$ cat src/rtl/num_analyzer_pkg.sv
// Shared definitions for the number-analyzer family: FSM encoding and result-width helper.
package num_analyzer_pkg;

    typedef enum logic [1:0] {
        IDLE  = 2'b00,
        SHIFT = 2'b01,
        DONE  = 2'b10
    } state_t;

    // Bits needed to hold a value in 0..modulus-1.
    function automatic int rem_width(input int modulus);
        return (modulus <= 2) ? 1 : $clog2(modulus);
    endfunction

endpackage

$ cat src/rtl/mod_step.sv
// One MSB-first step of serial modular reduction: r_next = (2*r + bit_in) mod MODULUS.
module mod_step
    import num_analyzer_pkg::*;
#(
    parameter int MODULUS = 3,
    localparam int RW = rem_width(MODULUS)
) (
    input  logic [RW-1:0] r,
    input  logic          bit_in,
    output logic [RW-1:0] r_next
);

    localparam logic [RW:0] MOD_T = MODULUS[RW:0];

    logic [RW:0] t;
    logic [RW:0] t_sub;

    // r < MODULUS bounds t below 2*MODULUS, so a single conditional subtract is exact.
    always_comb begin
        t      = {r, bit_in};
        t_sub  = t - MOD_T;
        r_next = (t >= MOD_T) ? t_sub[RW-1:0] : t[RW-1:0];
    end

endmodule

$ cat src/rtl/parametric_number_analyzer.sv
// Serial odd/even, mod-MODULUS and divisibility classifier with valid/ready on both sides.
module parametric_number_analyzer
    import num_analyzer_pkg::*;
#(
    parameter int WIDTH   = 8,
    parameter int MODULUS = 3,
    localparam int RW = rem_width(MODULUS)
) (
    input  logic             clock,
    input  logic             reset,
    input  logic             enable,
    input  logic             in_valid,
    output logic             in_ready,
    input  logic [WIDTH-1:0] in_number,
    output logic             out_valid,
    input  logic             out_ready,
    output logic             is_odd,
    output logic             is_divisible,
    output logic [RW-1:0]    remainder
);

    localparam int CW = $clog2(WIDTH + 1);

    state_t           state;
    state_t           state_next;
    logic [WIDTH-1:0] shreg;
    logic [CW-1:0]    count;
    logic [RW-1:0]    r;
    logic [RW-1:0]    r_next;
    logic             last_bit;

    assign in_ready  = enable && (state == IDLE);
    assign out_valid = (state == DONE);
    assign last_bit  = (count == CW'(1));

    mod_step #(.MODULUS(MODULUS)) u_mod_step (
        .r      (r),
        .bit_in (shreg[WIDTH-1]),
        .r_next (r_next)
    );

    always_ff @(posedge clock or posedge reset) begin
        if (reset) state <= IDLE;
        else       state <= state_next;
    end

    always_comb begin
        state_next = state;
        if (!enable) begin
            state_next = IDLE;
        end else begin
            case (state)
                IDLE:    if (in_valid) state_next = SHIFT;
                SHIFT:   if (last_bit) state_next = DONE;
                DONE:    if (out_ready) state_next = IDLE;
                default: state_next = IDLE;
            endcase
        end
    end

    // Result fields only move on the final shift, so they hold through back-pressure and aborts.
    always_ff @(posedge clock or posedge reset) begin
        if (reset) begin
            shreg        <= '0;
            count        <= '0;
            r            <= '0;
            is_odd       <= 1'b0;
            is_divisible <= 1'b0;
            remainder    <= '0;
        end else if (in_valid && in_ready) begin
            shreg  <= in_number;
            is_odd <= in_number[0];
            r      <= '0;
            count  <= CW'(WIDTH);
        end else if (enable && state == SHIFT) begin
            r     <= r_next;
            shreg <= shreg << 1;
            count <= count - CW'(1);
            if (last_bit) begin
                remainder    <= r_next;
                is_divisible <= (r_next == '0);
            end
        end
    end

endmodule
$ cat config.mk
export PLATFORM = asap7
export DESIGN_NAME = parametric_number_analyzer
export DESIGN_NICKNAME = d
export VERILOG_FILES = /design/src/rtl/num_analyzer_pkg.sv /design/src/rtl/mod_step.sv /design/src/rtl/parametric_number_analyzer.sv
export SDC_FILE = /design/constraint.sdc
export NUM_CORES = 1
export LEC_CHECK = 0
export ABC_AREA = 1
export BUFFER_PORTS_ARGS = -buffer_cell BUFx2_ASAP7_75t_R
export CORE_UTILIZATION = 50
export CORNER = BC
export DETAILED_ROUTE_END_ITERATION = 7
export GPL_TIMING_DRIVEN = 0
export PLACE_DENSITY = 0.83
export SLEW_MARGIN = 10
export SYNTH_ARGS = -nofsm -noshare
export SYNTH_HDL_FRONTEND = slang
export SYNTH_HIERARCHICAL = 1
export SYNTH_MINIMUM_KEEP_SIZE = 0
export SYNTH_SLANG_ARGS = --single-unit
export TNS_END_PERCENT = 30
$ cat constraint.sdc
# times in ps, capacitances in fF
create_clock -name clock -period 210 [get_ports clock]
set_input_delay 42 -clock clock [delete_from_list [all_inputs] [get_ports clock]]
set_output_delay 42 -clock clock [all_outputs]
set_load 1 [all_outputs]
[Word-level counts from Yosys, hierarchy flattened]
Cells that the tools add are included.
Storage, ports and cells
  flip-flop bits (word level): 20
  input bits: 13
  output and inout port bits: 6
  word-level logic and storage cells: 37
Cells by class
  $add $sub $neg: 2
  magnitude comparators: 1
  equality and inequality tests: 6
  mux-type cells: 12
  bitwise operators: 1
  reductions and logical operators: 8
Operators with widths (count)
  two-way mux 8 bit: 2
  two-way mux 2 bit: 7
  two-way mux 4 bit: 2
  != test 3 bit, second input constant: 2
  one-hot mux 2 bit (3 select lines): 1
  AND reduction 3 bit: 2
  equality test 4 x 1 -> 1 bit, second input constant: 1
  zero test 2 bit: 2
  subtractor 4 x 1 -> 4 bit, second input constant: 1
  >= comparator 3 x 2 -> 1 bit, second input constant: 1
  logical AND 1 bit: 3
  != test 3 x 2 -> 1 bit, second input constant: 1
  equality test 2 x 1 -> 1 bit, second input constant: 1
  equality test 2 bit, second input constant: 1
  nonzero test 2 bit: 1
  subtractor 2 bit, second input constant: 1
  NOT 1 bit: 1

[Longest topological paths before layout]
Gate-level depths: netlist of the first run.
  word-level depth: 5
  depth in mapped cells: 7
  gate-level depth less buffers: 7

[Hierarchy]
Netlist of the first run, hierarchy kept.
Modules (own cells, without submodules)
  parametric_number_analyzer: instances 1, cells an instance 113, area each 15.834 µm², sequential area each 7.582 µm²
  mod_step: instances 1, cells an instance 8, area each 0.656 µm², sequential area each 0.000 µm²

[Worst setup path before layout of the first run]
OpenSTA, ideal clock, no wires.
  path kind: register -> register
  from: reg state[1]
  to: reg count[3]
  library setup time: 15.0 ps
  arrival: 131.5 ps
  required time: 195.0 ps
  path slack: 63.5 ps
  stages on the path, launching flop included: 7
  buffers on the path: 1
  period minus slack after synthesis: 146.5 ps
  cell sequence: DFFASRHQNx1 > NAND2x2 > NOR2x2 > BUFx6f > NAND3x1 > AOI21x1 > NAND2x1
On the way
  cells in the longest elaborated chain, start to end: 4
  elaborated cells between the ends (all ways): 7
  classes of those cells: eq/ne (1); mux (1); reduce/logical (5)
RTL lines
  from (decl): line parametric_number_analyzer.sv:24  | state_t state;
  from (signal assigned): line parametric_number_analyzer.sv:44  | else state <= state_next;
  zero test 2 bit: line parametric_number_analyzer.sv:32  | assign in_ready = enable && (state == IDLE);
  logical AND 1 bit: line parametric_number_analyzer.sv:32
  logical AND 1 bit: line parametric_number_analyzer.sv:70  | end else if (in_valid && in_ready) begin
  two-way mux 4 bit or nonzero test 2 bit (tied branches)
  to (signal assigned): line parametric_number_analyzer.sv:74  | count <= CW'(WIDTH);
  to (signal assigned): line parametric_number_analyzer.sv:78  | count <= count - CW'(1);
  to (decl): line parametric_number_analyzer.sv:27  | logic [CW-1:0] count;
Several ways; a longest one is shown, not always the timed one.
A chain may end at the register's enable or synchronous reset.

[Worst setup path after layout of the first run]
  from: reg state[1]
  to: out in_ready
On the way
  cells in the longest elaborated chain, start to end: 2
RTL lines
  zero test 2 bit: line parametric_number_analyzer.sv:32
  logical AND 1 bit: line parametric_number_analyzer.sv:32
  to (decl): line parametric_number_analyzer.sv:13  | output logic in_ready,
Every way passes these cells.

==> results.md, run 1 <==
* DRT antenna net count at 0
* Uppermost routed layer: M5
* Register area share after synthesis at 46.0%
* I/O Buffers at 18
* CTS hold repair buffers at 0
* Peak per-stage delay on the critical path at 54 ps
* Critical path's slowest cell: DFFASRHQNx1
* Post-CTS Setup Repair Bufs at 0
* 1st-iter DRT viols at 12
* Pwr dens at 22,300 nW/µm²
* Layout Skew at 2.13 ps
* P&R area growth vs syn at 21.4%
* Die Wd at 7.74 µm
* M3 WL at 132 µm
* Tcrit/Tclk final at 86.8%
* Vias in the first global route at 1,062
* Remaining DRCs at 0
* Fin. Hold Viols at 0
* Total Wirelength at 256 µm
* Overall routing resource usage at 5.73%
* Drt via density at 5.29
* Hold Crit Class: primary input to register
* # resized after CTS at 0
* DRT Pass-1 Iters at 2
* Max Transition Viols Final at 0
* Leak at 9.64 nW
* Post-synthesis cell area at 16.5 µm²
* Nets at 176
* Cells after synthesis at 121
* Total number of vias at 1,064
* Core area at 30.6 µm²
* Dpl hpwl at 201 µm
* Proportion of layout cells with a drive suffix above 1 at 26.7%
* VDD IR-drop max at 11.5 mV
* Worst Setup Start Kind: register
* CTS clock-pin slew for the worst setup and hold paths at 24 ps
* Fill count at 192
* Crit-path cells: NAND2x2, NOR2x2, BUFx2
* RSZ-0062 raised after global routing: no
* M2 wire length at 88 µm
* Clock Tree Buf Depth at 2
* Min cycle time layout at 182 ps
* Die height at 7.74 µm
* Worst Hold Slack at 17.4 ps
* Post-synthesis adder-cell area fraction at 0%
* R2R Setup Slk at 51 ps
* Worst Setup End Kind: output port
* Rows at 20
* CTS tree: done
* Largest family of logic cells by synthesized area: simple AND/OR/NAND/NOR gates
* Post-synthesis compound-gate area fraction at 18.7%
* Crit path required time at 168 ps
* Status: finished clean
* Clk root buf: BUFx2
* Xor/xnor share of the synthesized area at 0%
* Syn avg cell area at 0.136 µm²
* Simple-gate portion of the synthesized area at 24.0%
* Worst slew margin at 61.1%
* Setup Viol. Count Final at 0
* Pin count of the biggest net entering global routing at 21
* I/O pin count at 19
* Worst Tran Pin Value at 125 ps
* Worst skew pair latency at 33 ps
* WS Path Type: register to output port
* WP data arrival at 140 ps
* WL/cell at 1.27 µm
* H-Tree Depth at 1
* First-pass GRT wire length at 434 µm
* Setup tns final at 0 ps
* WL M4 at 19 µm
* Post-synthesis register bit count at 20
* Num CTS Buffers at 3
* GP Congestion at 0.471
* CTS Sinks at 20
* Max frequency at 5.48 GHz
* Antenna diode instance count at 0
* Ys Warns at 33
* Maxcap violations at 0
* Crit Path Max Fanout at 5
* Starting density of the core at 53.9%
* Netlist cell types at 20
* Total grt overflow at 0
* DIE AREA at 59.9 µm²
==> worst max-delay path: cells and delay by family, from the launching register on <==
family,cells,cell delay [ps]
flip-flops,1,54
buffers and inverters,1,17
AND/OR/NAND/NOR,2,36
==> power by group <==
group	switching (W)	internal (W)	leakage [nW]
logic	0.000114	0.0000759	7.32
registers	0.0000221	0.000172	2.19
clock network	0.0000420	0.0000196	0.130
total	0.000178	0.000268	9.64
==> logic make-up (layout without fill, tap and decap cells) <==
logic type / Yosys count / after routing
AO/OA/AOI/OAI: 28 / 28
buffers and inverters: 32 / 53
flip-flops: 20 / 20
other: 1 / 20
AND/OR/NAND/NOR: 40 / 40
==> routing by layer <==
layer	GRT usage (%)	up-vias
M1	-	426
M2	11.3	565
M3	12.1	55
M4	1.82	18
M5	2.86	0
M6	0	0
M7	0	-
==> through the flow <==
| stage | total power [W] | setup slack (ps) | std cells | utilization (%) | instance area, µm² |
|---|---|---|---|---|---|
| 2_1_floorplan | 0.000357 | 63.5 | 140 | - | 17.3 |
| 3_3_place_gp | 0.000385 | 53.5 | 198 | 64.7 | 19.8 |
| 3_5_place_dp | 0.000389 | 52.8 | 198 | 64.7 | 19.8 |
| 4_1_cts | 0.000449 | 26.8 | 201 | 65.4 | 20.0 |
| 5_1_grt | 0.000464 | 22.5 | 201 | 65.4 | 20.0 |
| 6_report | 0.000446 | 27.7 | 201 | 65.4 | 20.0 |
==> cell type report <==
cell class	instances	area [µm²]	area share (%)
flip-flops and latches	20	7.58	37.9
plain buffers	3	0.496	2.48
well taps	40	1.17	5.83
inverters	29	1.33	6.63
clock buffers	3	0.219	1.09
tie cells	20	0.875	4.37
repair buffers	18	1.31	6.56
multi-input cells	68	7.04	35.2
==> layout by cell type (no fill, tap or decap), types with 2 or more instances in the layout <==
master and n:
AO21x1 6, INVx2 4, DFFASRHQNx1 20, NOR2x2 2
AOI21x1 8, NAND3x1 3, TIEHIx1 20, BUFx2 21
AND3x1 3, NAND2x1 20, OAI21x1 10, AND2x2 9
INVx1 25, AO22x1 2, AO21x2 2
==> cell usage after synthesis, drive strengths merged <==
| cell type | count | area, µm² |
|---|---|---|
| AND2 | 10 | 0.933 |
| NAND3 | 3 | 0.481 |
| NOR2 | 3 | 0.379 |
| AND3 | 3 | 0.262 |
| DFFASRHQN | 20 | 7.58 |
| NAND2 | 21 | 1.90 |
| BUF | 3 | 0.496 |
| AO21 | 8 | 0.729 |
| OAI21 | 10 | 1.17 |
| AOI21 | 8 | 0.933 |
| INV | 29 | 1.33 |
| AO22 | 2 | 0.262 |
| TIEHI | 1 | 0.0437 |
==> path summary, 6_finish.rpt <==
kind / depth (start not counted) / endpoint / startpoint
min in group asynchronous: 2 / count[0] / reset
max in group asynchronous: 2 / shreg[5] / reset
worst max register to register: 6 / remainder[1] / state[1]
worst max-delay path: 3 / in_ready / state[1]
worst min register to register: 3 / remainder[0] / remainder[0]
worst min-delay path: 3 / shreg[1] / in_number[1]
==> state kept, by name (all words and copies together), names as in the netlist <==
signal / count
remainder: 2
count: 4
is_divisible: 1
r: 2
state: 2
is_odd: 1
shreg: 8
Power figures use the tool's default switching activity.
==> run 2, diff against run 1 <==
--- a/config.mk
+++ b/config.mk
@@ -11,7 +11,7 @@
 export CORNER = BC
 export DETAILED_ROUTE_END_ITERATION = 7
 export GPL_TIMING_DRIVEN = 0
-export PLACE_DENSITY = 0.83
+export PLACE_DENSITY = 0.73
 export SLEW_MARGIN = 10
 export SYNTH_ARGS = -nofsm -noshare
 export SYNTH_HDL_FRONTEND = slang
==> constraint.sdc (replaced) <==
# times in ps, capacitances in fF
create_clock -name clock -period 215 [get_ports clock]
set_input_delay 43 -clock clock [delete_from_list [all_inputs] [get_ports clock]]
set_output_delay 43 -clock clock [all_outputs]
set_load 1 [all_outputs]
==> results.md, run 2 (synthesis results as in run 1) <==
* Status: finished clean
* Overall routing resource usage at 5.59%
* Crit path required time at 172 ps
* Biggest register: shreg
* Worst skew pair latency at 34 ps
* Clock power frac at 18.1%
* Layout Skew at 2.38 ps
* Setup tns final at 0 ps
* Worst slew margin at 61.9%
* I/O pin count at 19
* Min cycle time layout at 183 ps
* Crit Path Max Fanout at 5
* Fin. Hold Viols at 0
* Remaining DRCs at 0
* Pwr dens at 22,700 nW/µm²
* Max reg flops at 8
* Total Wirelength at 251 µm
* Worst Hold Slack at 17.9 ps
* CTS hold repair buffers at 0
* Post-placement cell area at 19.8 µm²
* I/O Buffers at 18
* WL/cell at 1.24 µm
* Fill count at 191
* Starting density of the core at 53.9%
* Worst Setup Start Kind: register
* Total number of vias at 1,023
* Pin count of the biggest net entering global routing at 21
* Leak at 9.79 nW
* Drt via density at 5.06
* Worst Setup End Kind: output port
* CTS clock-pin slew for the worst setup and hold paths at 25 ps
* CP startpoint: state[1]
* DIE AREA at 59.9 µm²
* Num CTS Buffers at 3
* Maxcap violations at 0
* Highest-count cells in the layout ignoring fill and taps: 25 x INVx1, 21 x BUFx2, 20 x NAND2x1, 20 x DFFASRHQNx1, 20 x TIEHIx1
* CTS Sinks at 20
* Clock Tree Buf Depth at 2
* Clk root buf: BUFx2
* Max Transition Viols Final at 0
* Die height at 7.74 µm
* DRT Pass-1 Iters at 2
* Post-CTS Setup Repair Bufs at 0
* Setup Viol. Count Final at 0
* Tcrit/Tclk final at 85.3%
* Hold Crit Class: primary input to register
* Max frequency at 5.45 GHz
* Fin area at 20.2 µm²
* Sequential power share at 41.5%
* Core area at 30.6 µm²
* 1st-iter DRT viols at 10
* Die Wd at 7.74 µm
* VDD IR-drop max at 11.2 mV
* Commonest non-fill, non-tap cell in the layout: INVx1
* Combinational Power Share at 40.5%
* WP data arrival at 140 ps
* RSZ-0062 raised after global routing: no
* P&R area growth vs syn at 22.5%
* Antenna diode instance count at 0
* HP Start: in_number[6]
* CTS tree: done
* DRT antenna net count at 0
* GP Congestion at 0.487
* Sw frac at 38.5%
* Total grt overflow at 0
* H-Tree Depth at 1
* Vias in the first global route at 1,017
* Proportion of layout cells with a drive suffix above 1 at 27.2%
* Worst Tran Pin Value at 122 ps
* # resized after CTS at 0
* P_sw at 0.000176 W
* Rows at 20
* WS Path Type: register to output port
* Nets at 176
* Internal Power at 0.000282 W
* First-pass GRT wire length at 427 µm
* RR Startpoint: state[1]
* Dpl hpwl at 198 µm
* Biggest regs: shreg (8), count (4)
[run 2: changes by cell type in the layout (fill, tap and decap cells not counted)]
cell and change:
BUFx8 +1
[run 2: power by group through the flow]
stage / registers, W / clock network [W] / logic (W)
floorplan: 0.000192 / 0 / 0.000157
finish: 0.000190 / 0.0000829 / 0.000186
global route: 0.000192 / 0.0000873 / 0.000195
global placement: 0.000193 / 0 / 0.000183
CTS: 0.000191 / 0.0000840 / 0.000187
detailed placement: 0.000195 / 0 / 0.000186
[run 2: cell type report]
class	count	area, µm²	area share [%]
Clock buffer	4	0.394	1.95
Tie cell	20	0.875	4.33
Inverter	29	1.33	6.57
Sequential cell	20	7.58	37.5
Tap cell	40	1.17	5.78
Timing Repair Buffer	18	1.31	6.50
Buffer	3	0.496	2.45
Multi-Input combinational cell	68	7.04	34.9
[run 2: worst paths after layout]
check                                    end  slack, ps  depth (start not counted)
worst min register to register  remainder[1]         45                          3
min in group asynchronous           shreg[4]         34                          2
worst min-delay path                shreg[6]         18                          3
worst max register to register      count[3]         51                          6
worst max-delay path                in_ready         32                          3
max in group asynchronous             is_odd        160                          2
[run 2: metrics by stage]
step / power, W / utilization [%] / setup slack (ps) / instances
after floorplan: 0.000349 / - / 68.5 / 140
after global placement: 0.000376 / 64.7 / 57.3 / 198
after detailed placement: 0.000380 / 64.7 / 52.3 / 198
after CTS: 0.000462 / 66.0 / 30.8 / 202
after global routing: 0.000475 / 66.0 / 26.5 / 202
final: 0.000459 / 66.0 / 31.6 / 202
[run 2: per-layer routing]
metal	vias up	routed length [µm]	GRT usage [%]
M5	0	8	2.22
M3	43	118	10.5
M4	11	18	1.82
M6	0	0	0
M2	542	105	12.9
M7	-	0	0
M1	427	-	-
[run 2: critical path: stages, from the launching register on]
cell	delay, ps
DFFASRHQNx1	54
NAND2x2	21
NOR2x2	14
BUFx2	17
